## src/rtl/rega_pkg.sv

```systemverilog
// Shared types and limits for the irrigation timer controller.
// Holds the FSM state encoding and the BCD duration check.
package rega_pkg;

    typedef enum logic [2:0] {
        INIT,
        IDLE,
        LOAD,
        SETTLE,
        RUN,
        DONE,
        ABORT
    } stateT;

    localparam logic [3:0] UNIT_MAX = 4'd9;
    localparam logic [3:0] TENS_MAX = 4'd5;

    function automatic logic durValid(
        input logic [3:0] dm,
        input logic [3:0] um,
        input logic [3:0] ds,
        input logic [3:0] us
    );
        return (dm <= TENS_MAX) && (um <= UNIT_MAX) &&
               (ds <= TENS_MAX) && (us <= UNIT_MAX);
    endfunction

endpackage

```

## src/rtl/rega_sync_edge.sv

```systemverilog
// Two-flop synchronizer for a raw asynchronous input.
// Provides the synchronized level and a one-cycle rising-edge pulse.
module rega_sync_edge (
    input  logic clock,
    input  logic reset_n,
    input  logic din,
    output logic level,
    output logic rise
);

    logic meta;
    logic syncQ;
    logic prevQ;

    // metastability stage, stable stage, and a delayed copy for the edge
    always_ff @(posedge clock or negedge reset_n) begin
        if (!reset_n) begin
            meta  <= 1'b0;
            syncQ <= 1'b0;
            prevQ <= 1'b0;
        end else begin
            meta  <= din;
            syncQ <= meta;
            prevQ <= syncQ;
        end
    end

    assign level = syncQ;
    assign rise  = syncQ & ~prevQ;

endmodule

```

## src/rtl/rega_timer_ctrl.sv

```systemverilog
// Upstream controller for the irrigation countdown timer.
// Loads the duration, runs the count clock and drives the valve.
module rega_timer_ctrl
    import rega_pkg::*;
#(
    parameter int TICK_DIV    = 50000000,
    parameter int SCAN_DIV    = 50000,
    parameter int LOAD_CYCLES = 2
) (
    input  logic       clock,
    input  logic       reset_n,
    input  logic       start,
    input  logic       abort,
    input  logic       stop,
    input  logic [3:0] dur_dm,
    input  logic [3:0] dur_um,
    input  logic [3:0] dur_ds,
    input  logic [3:0] dur_us,
    output logic       new_clock,
    output logic [1:0] seletor,
    output logic [3:0] preset_dm,
    output logic [3:0] preset_um,
    output logic [3:0] preset_ds,
    output logic [3:0] preset_us,
    output logic [3:0] clear_dm,
    output logic [3:0] clear_um,
    output logic [3:0] clear_ds,
    output logic [3:0] clear_us,
    output logic       valve,
    output logic       busy,
    output logic       done,
    output logic       err
);

    localparam int TW = $clog2(TICK_DIV);
    localparam int SW = (SCAN_DIV > 1) ? $clog2(SCAN_DIV) : 1;
    localparam int CMAX = (LOAD_CYCLES > 3) ? LOAD_CYCLES : 3;
    localparam int CW = $clog2(CMAX + 1);

    localparam logic [TW-1:0] TICK_LAST = TW'(TICK_DIV - 1);
    // new_clock falls on the edge where the count becomes TICK_DIV/2-1
    localparam logic [TW-1:0] TICK_FALL = TW'(TICK_DIV / 2 - 2);
    localparam logic [SW-1:0] SCAN_LAST = SW'(SCAN_DIV - 1);
    localparam logic [CW-1:0] LOAD_LAST = CW'(LOAD_CYCLES - 1);
    localparam logic [CW-1:0] SETTLE_LAST = CW'(2);

    stateT state;
    logic [CW-1:0] cnt;
    logic [TW-1:0] tickCnt;
    logic [SW-1:0] scanCnt;
    logic [3:0] durDm, durUm, durDs, durUs;

    logic startPulse;
    logic abortPulse;
    logic stopLvl;
    logic startLvlUnused;
    logic abortLvlUnused;
    logic stopRiseUnused;

    rega_sync_edge uStartSync (
        .clock  (clock),
        .reset_n(reset_n),
        .din    (start),
        .level  (startLvlUnused),
        .rise   (startPulse)
    );

    rega_sync_edge uAbortSync (
        .clock  (clock),
        .reset_n(reset_n),
        .din    (abort),
        .level  (abortLvlUnused),
        .rise   (abortPulse)
    );

    rega_sync_edge uStopSync (
        .clock  (clock),
        .reset_n(reset_n),
        .din    (stop),
        .level  (stopLvl),
        .rise   (stopRiseUnused)
    );

    // free-running display scan, independent of the FSM
    always_ff @(posedge clock or negedge reset_n) begin
        if (!reset_n) begin
            scanCnt <= '0;
            seletor <= 2'd0;
        end else if (scanCnt == SCAN_LAST) begin
            scanCnt <= '0;
            seletor <= seletor + 2'd1;
        end else begin
            scanCnt <= scanCnt + 1'b1;
        end
    end

    // controller FSM with all timer-facing outputs registered
    always_ff @(posedge clock or negedge reset_n) begin
        if (!reset_n) begin
            state     <= INIT;
            cnt       <= '0;
            tickCnt   <= '0;
            new_clock <= 1'b0;
            durDm     <= 4'h0;
            durUm     <= 4'h0;
            durDs     <= 4'h0;
            durUs     <= 4'h0;
            preset_dm <= 4'hF;
            preset_um <= 4'hF;
            preset_ds <= 4'hF;
            preset_us <= 4'hF;
            clear_dm  <= 4'h0;
            clear_um  <= 4'h0;
            clear_ds  <= 4'h0;
            clear_us  <= 4'h0;
            valve     <= 1'b0;
            busy      <= 1'b0;
            done      <= 1'b0;
            err       <= 1'b0;
        end else begin
            done <= 1'b0;
            if (abortPulse && busy) begin
                state     <= ABORT;
                cnt       <= '0;
                tickCnt   <= '0;
                new_clock <= 1'b0;
                valve     <= 1'b0;
                busy      <= 1'b0;
                preset_dm <= 4'hF;
                preset_um <= 4'hF;
                preset_ds <= 4'hF;
                preset_us <= 4'hF;
                clear_dm  <= 4'h0;
                clear_um  <= 4'h0;
                clear_ds  <= 4'h0;
                clear_us  <= 4'h0;
            end else begin
                unique case (state)
                    INIT, ABORT: begin
                        if (cnt == LOAD_LAST) begin
                            state    <= IDLE;
                            cnt      <= '0;
                            clear_dm <= 4'hF;
                            clear_um <= 4'hF;
                            clear_ds <= 4'hF;
                            clear_us <= 4'hF;
                        end else begin
                            cnt <= cnt + 1'b1;
                        end
                    end
                    IDLE: begin
                        if (startPulse) begin
                            if (durValid(dur_dm, dur_um, dur_ds, dur_us)) begin
                                state     <= LOAD;
                                cnt       <= '0;
                                err       <= 1'b0;
                                busy      <= 1'b1;
                                durDm     <= dur_dm;
                                durUm     <= dur_um;
                                durDs     <= dur_ds;
                                durUs     <= dur_us;
                                preset_dm <= ~dur_dm;
                                preset_um <= ~dur_um;
                                preset_ds <= ~dur_ds;
                                preset_us <= ~dur_us;
                                clear_dm  <= dur_dm;
                                clear_um  <= dur_um;
                                clear_ds  <= dur_ds;
                                clear_us  <= dur_us;
                            end else begin
                                err <= 1'b1;
                            end
                        end
                    end
                    LOAD: begin
                        if (cnt == LOAD_LAST) begin
                            state     <= SETTLE;
                            cnt       <= '0;
                            preset_dm <= 4'hF;
                            preset_um <= 4'hF;
                            preset_ds <= 4'hF;
                            preset_us <= 4'hF;
                            clear_dm  <= 4'hF;
                            clear_um  <= 4'hF;
                            clear_ds  <= 4'hF;
                            clear_us  <= 4'hF;
                        end else begin
                            cnt       <= cnt + 1'b1;
                            preset_dm <= ~durDm;
                            preset_um <= ~durUm;
                            preset_ds <= ~durDs;
                            preset_us <= ~durUs;
                            clear_dm  <= durDm;
                            clear_um  <= durUm;
                            clear_ds  <= durDs;
                            clear_us  <= durUs;
                        end
                    end
                    SETTLE: begin
                        if (cnt == SETTLE_LAST) begin
                            cnt <= '0;
                            if (stopLvl) begin
                                state <= DONE;
                                done  <= 1'b1;
                                busy  <= 1'b0;
                            end else begin
                                state   <= RUN;
                                valve   <= 1'b1;
                                tickCnt <= '0;
                            end
                        end else begin
                            cnt <= cnt + 1'b1;
                        end
                    end
                    RUN: begin
                        if (stopLvl) begin
                            state     <= DONE;
                            done      <= 1'b1;
                            busy      <= 1'b0;
                            valve     <= 1'b0;
                            new_clock <= 1'b0;
                            tickCnt   <= '0;
                        end else if (tickCnt == TICK_LAST) begin
                            tickCnt   <= '0;
                            new_clock <= 1'b1;
                        end else begin
                            tickCnt <= tickCnt + 1'b1;
                            if (tickCnt == TICK_FALL) begin
                                new_clock <= 1'b0;
                            end
                        end
                    end
                    DONE: begin
                        state <= IDLE;
                    end
                    default: begin
                        state <= INIT;
                        cnt   <= '0;
                    end
                endcase
            end
        end
    end

endmodule

```

## config.mk

```make
export PLATFORM = asap7
export DESIGN_NAME = rega_timer_ctrl
export DESIGN_NICKNAME = d
export VERILOG_FILES = /design/src/rtl/rega_pkg.sv /design/src/rtl/rega_sync_edge.sv /design/src/rtl/rega_timer_ctrl.sv
export SDC_FILE = /design/constraint.sdc
export NUM_CORES = 1
export LEC_CHECK = 0
export BUFFER_PORTS_ARGS = -buffer_cell BUFx2_ASAP7_75t_R
export CAP_MARGIN = 25
export CORE_ASPECT_RATIO = 0.9
export CORE_MARGIN = 1.2
export CORE_UTILIZATION = 60
export CORNER = TC
export DETAILED_ROUTE_END_ITERATION = 6
export PLACE_DENSITY = 0.89
export SETUP_SLACK_MARGIN = 40.0
export SYNTH_ARGS = -nofsm -noshare
export SYNTH_HDL_FRONTEND = slang
export SYNTH_HIERARCHICAL = 1
export SYNTH_MINIMUM_KEEP_SIZE = 0
export SYNTH_SLANG_ARGS = --single-unit
```

## constraint.sdc

```tcl
# times in ps, capacitances in fF
create_clock -name clock -period 410 [get_ports clock]
set_clock_uncertainty 10 [all_clocks]
set_input_delay 20.5 -clock clock [delete_from_list [all_inputs] [get_ports clock]]
set_output_delay 20.5 -clock clock [all_outputs]
set_load 2 [all_outputs]
```

Word-level counts from Yosys, hierarchy flattened
Cells that the tools add are included.

word-level totals
  bits in registers = 110
  word-level logic and storage cells = 178
  bits of input ports = 21

operators by class
  muxes and demuxes = 84
  add/subtract/negate cells = 4
  reductions and logical operators = 24
  bitwise gates (word level) = 13
  equal/unequal tests = 19
  order comparisons = 4

operators by type and width
  kind                     count
  $mux W4                  33
  $mux W26                 5
  $pmux W26 S2             1
  $pmux W4 S3              4
  $not A4 Y4               8
  $pmux W4 S2              4
  $add A26 B1 Y26 const B  1
  $eq A26 B25 Y1 const B   1
  $eq A26 B26 Y1 const B   1
  $mux W3                  7
  $mux W1                  19
  $ne A3 B3 Y1 const B     6
  $pmux W3 S6              1
  $add A16 B1 Y16 const B  1
  $eq A16 B16 Y1 const B   1
  $mux W16                 1
  $reduce_and A4 Y1        4
  $reduce_and A3 Y1        4
  $reduce_bool A4 Y1       3
  $mux W2                  5
  $eq A3 B3 Y1 const B     3
  $le A4 B3 Y1 const B     2
  $le A4 B4 Y1 const B     2
  $pmux W2 S4              1
  19 further kinds         30

Logic depth before layout (Yosys ltp)
  depth after elaboration = 8
  depth in mapped cells = 9

Hierarchy
The synthesis kept the hierarchy.

modules (own cells, without submodules)
  module           times used  area an instance (µm²)  cells an instance
  rega_timer_ctrl  1           88.471                  627
  rega_sync_edge   3           1.458                   7

Least setup slack after synthesis
Ideal clock, no wire load.

  path kind = reg-to-reg
  start = register scanCnt[0]
  end = register scanCnt[15]
  clock period less this slack = 337.8 ps
  required time = 381.2 ps
  cell stages (with the launch flop) = 7
  path slack = 72.2 ps
  arrival = 309.0 ps
  cell sequence = DFFASRHQNx1 OR4x1 BUFx3 OR5x1 OR5x1 XOR2x2 AND2x2

on the way
  cells in the longest elaborated chain, start to end = 2
  elaborated cells between the ends (all ways) = 3
  those cells by class = 1 x add/sub; 1 x eq/ne; 1 x mux

RTL lines
  element                                            RTL line                                      RTL
  from (decl)                                        rega_timer_ctrl.sv:50                         logic [SW-1:0] scanCnt;
  from (signal assigned)                             rega_timer_ctrl.sv:93                         scanCnt <= scanCnt + 1'b1;
  $add A16 B1 Y16 or $eq A16 B16 Y1 (tied branches)  rega_timer_ctrl.sv:93, rega_timer_ctrl.sv:89
  $mux W16 (*)                                       rega_timer_ctrl.sv:89                         end else if (scanCnt == SCAN_LAST) begin

Every way passes the cells marked *; elsewhere a longest branch is shown, timed or not.
A chain may end at the register's enable or synchronous reset.

Worst setup path after layout
Ends and elaborated chain as after synthesis.

==> impl_metrics.toml <==
[outcome]
result_of_the_run = "finished, final reports clean"

[cts]
ctsRootBufferMaster = "BUFx4"
tritoncts = "built"
clock_pin_slew_on_the_worst_setup_and_hold_paths_ps = 32
clock_tree_buf_depth = 2
tritoncts.num_buffers = 9
insertion_delay_ps = 71
htreeDepth = 3
clock_sinks = 110

[detailed_routing]
total_wirelength_microns = 1930
detail_route.iter0.violations = 217
num_vias = 7020
wl_per_cell_microns = 2.04
avgViaCountPerCell = 7.45
detailedRoute.firstPassIterationCount = 4
ant_nets = 0
remaining_drc_errors = 0

[die]
std_cell_rows = 43
fp.dieW_microns = 15.5
die_height_microns = 14.2
coreArea_sq_um = 151
dieArea_sq_um = 219
initial_utilization_pct = 61.1
top_level_ports = 60

[power_and_ir_drop]
power.density_cell_area_nw_per_um2 = 13200
irDropWorstVdd_mv = 4.63
fin_total_pwr_mw = 1.43
power.leakage_nw = 74.8

[final_layout]
drive_gt1_share_pct = 31.7
fin_nets = 872
fin_area_sq_um = 108
nFillCells = 714
multi_input_comb_area_sq_um = 43.5
area.sequential_sq_um = 41.7
n_antenna_cell = 0
layout_common_cells = "DFFASRHQNx1 (110), TIEHIx1 (110), BUFx2 (110)"
area_growth_syn_to_layout_pct = 17.5

[setup_path]
reg2reg_depth = 5
crit_type = "reg2reg"
critPathLaunchType = "flip-flop"
worst_endpoint_required_time_ps = 455
r2r_setup_slack_ps = 54
critPathCaptureType = "flip-flop"
arrival_time_reported_for_the_critical_path_endpoint_ps = 401
r2r_end = "scanCnt[15]"
rr_startpoint = "scanCnt[0]"
path_max_fanout = 8

[yosys]
yosysWarningCount = 35
syn_inst = 646
synth_area_sq_um = 92.3
synth_area_per_cell_sq_um = 0.143

[sta]
final_min_period_over_clock_period_pct = 86.9
worst_slew_pin_slew_ps = 146
final-hold-violation-count = 0
finalMaxSlewViolations = 0
timing.final.setup_violations = 0
peak_freq_mhz = 2810
timing.slew.headroom_pct = 54.5
finalCriticalPeriod_ps = 356
rsz0062_at_grt = "false"
finalSetupTns_ps = 0

[min_path]
min-delay-path-class = "in2async"

[place]
detailed_placer_s_ending_hpwl_microns = 1320
weighted_congestion_reported_at_the_end_of_routability_driven_placement = 0.594
io_buffers = 59
dpl-instance-area_sq_um = 102

[grt]
overall_global_routing_resource_usage_pct = 10.9
grt_pass1_vias = 6393
largest_net_degree_at_the_start_of_global_routing = 40
grt_first_pass_wirelength_microns = 3130
grt-ovfl-total = 0

[flow_run]
drv.max_cap_violation_count = 0
[power by group]
| part | internal (mW) | total, mW | switching (mW) | leakage [nW] |
|---|---|---|---|---|
| combinational | 0.348 | 0.820 | 0.472 | 54.1 |
| sequential | 0.374 | 0.436 | 0.0619 | 18.4 |
| clock | 0.0599 | 0.174 | 0.114 | 2.19 |
[registers in the layout (all words and copies together), names as in the netlist, 2 cells and up]
register   flops
clear_dm       4
clear_ds       4
clear_um       4
clear_us       4
cnt            2
durDm          4
durDs          4
durUm          4
durUs          4
preset_dm      4
preset_ds      4
preset_um      4
preset_us      4
scanCnt       16
seletor        2
state          3
tickCnt       26
[final cells by class]
cell class              count  area share (%)
multi-input cells         404            40.1
tie cells                 110            4.44
inverters                  83            3.48
clock buffers              10            1.04
clock inverters             6           0.780
well taps                  86            2.31
repair buffers            133            9.41
flip-flops and latches    110            38.5
[worst max-delay path, cell delays in order, from the launching register on]
cell and delay (ps):
DFFASRHQNx1 80, OR4x1 68, OR5x1 67, OR5x1 59, XOR2x2 38, AND2x2 19
[timing repair]
action | CTS | global route
setup buffers | 0 | 2
hold endpoints to repair | 94 | 2
hold buffers | 50 | 2
endpoints found under the setup margin | 8 | 48
resized for setup | 1 | 2
[worst max-delay path by stage]
stage,depth (start not counted),slack [ps],from,end
5_1_grt,7,44,state[1],clear_um[0]
2_1_floorplan,6,72,scanCnt[0],scanCnt[15]
3_5_place_dp,6,41,state[1],clear_dm[2]
3_3_place_gp,6,54,state[1],clear_dm[2]
4_1_cts,7,38,state[1],clear_um[0]
6_report,5,54,scanCnt[0],scanCnt[15]
[per-layer routing]
metal	routed length, microns	vias to the layer above	global-route usage [%]
M1	-	2537	-
M2	611	3769	24.6
M3	1000	664	23.2
M4	270	50	2.83
M5	42	0	2.24
M6	0	0	0
M7	0	-	0
[through the flow]
stage	std cells	setup slack [ps]	util, %	hold slack (ps)
after floorplan	752	72.2	-	-16.2
after global placement	872	54.4	67.7	15.9
after detailed placement	872	41.1	67.7	16.0
after CTS	938	38.1	71.4	0.404
after global routing	942	44.3	71.8	0.500
final	942	53.6	71.8	0.00556
(Power assumes the default switching activity.)
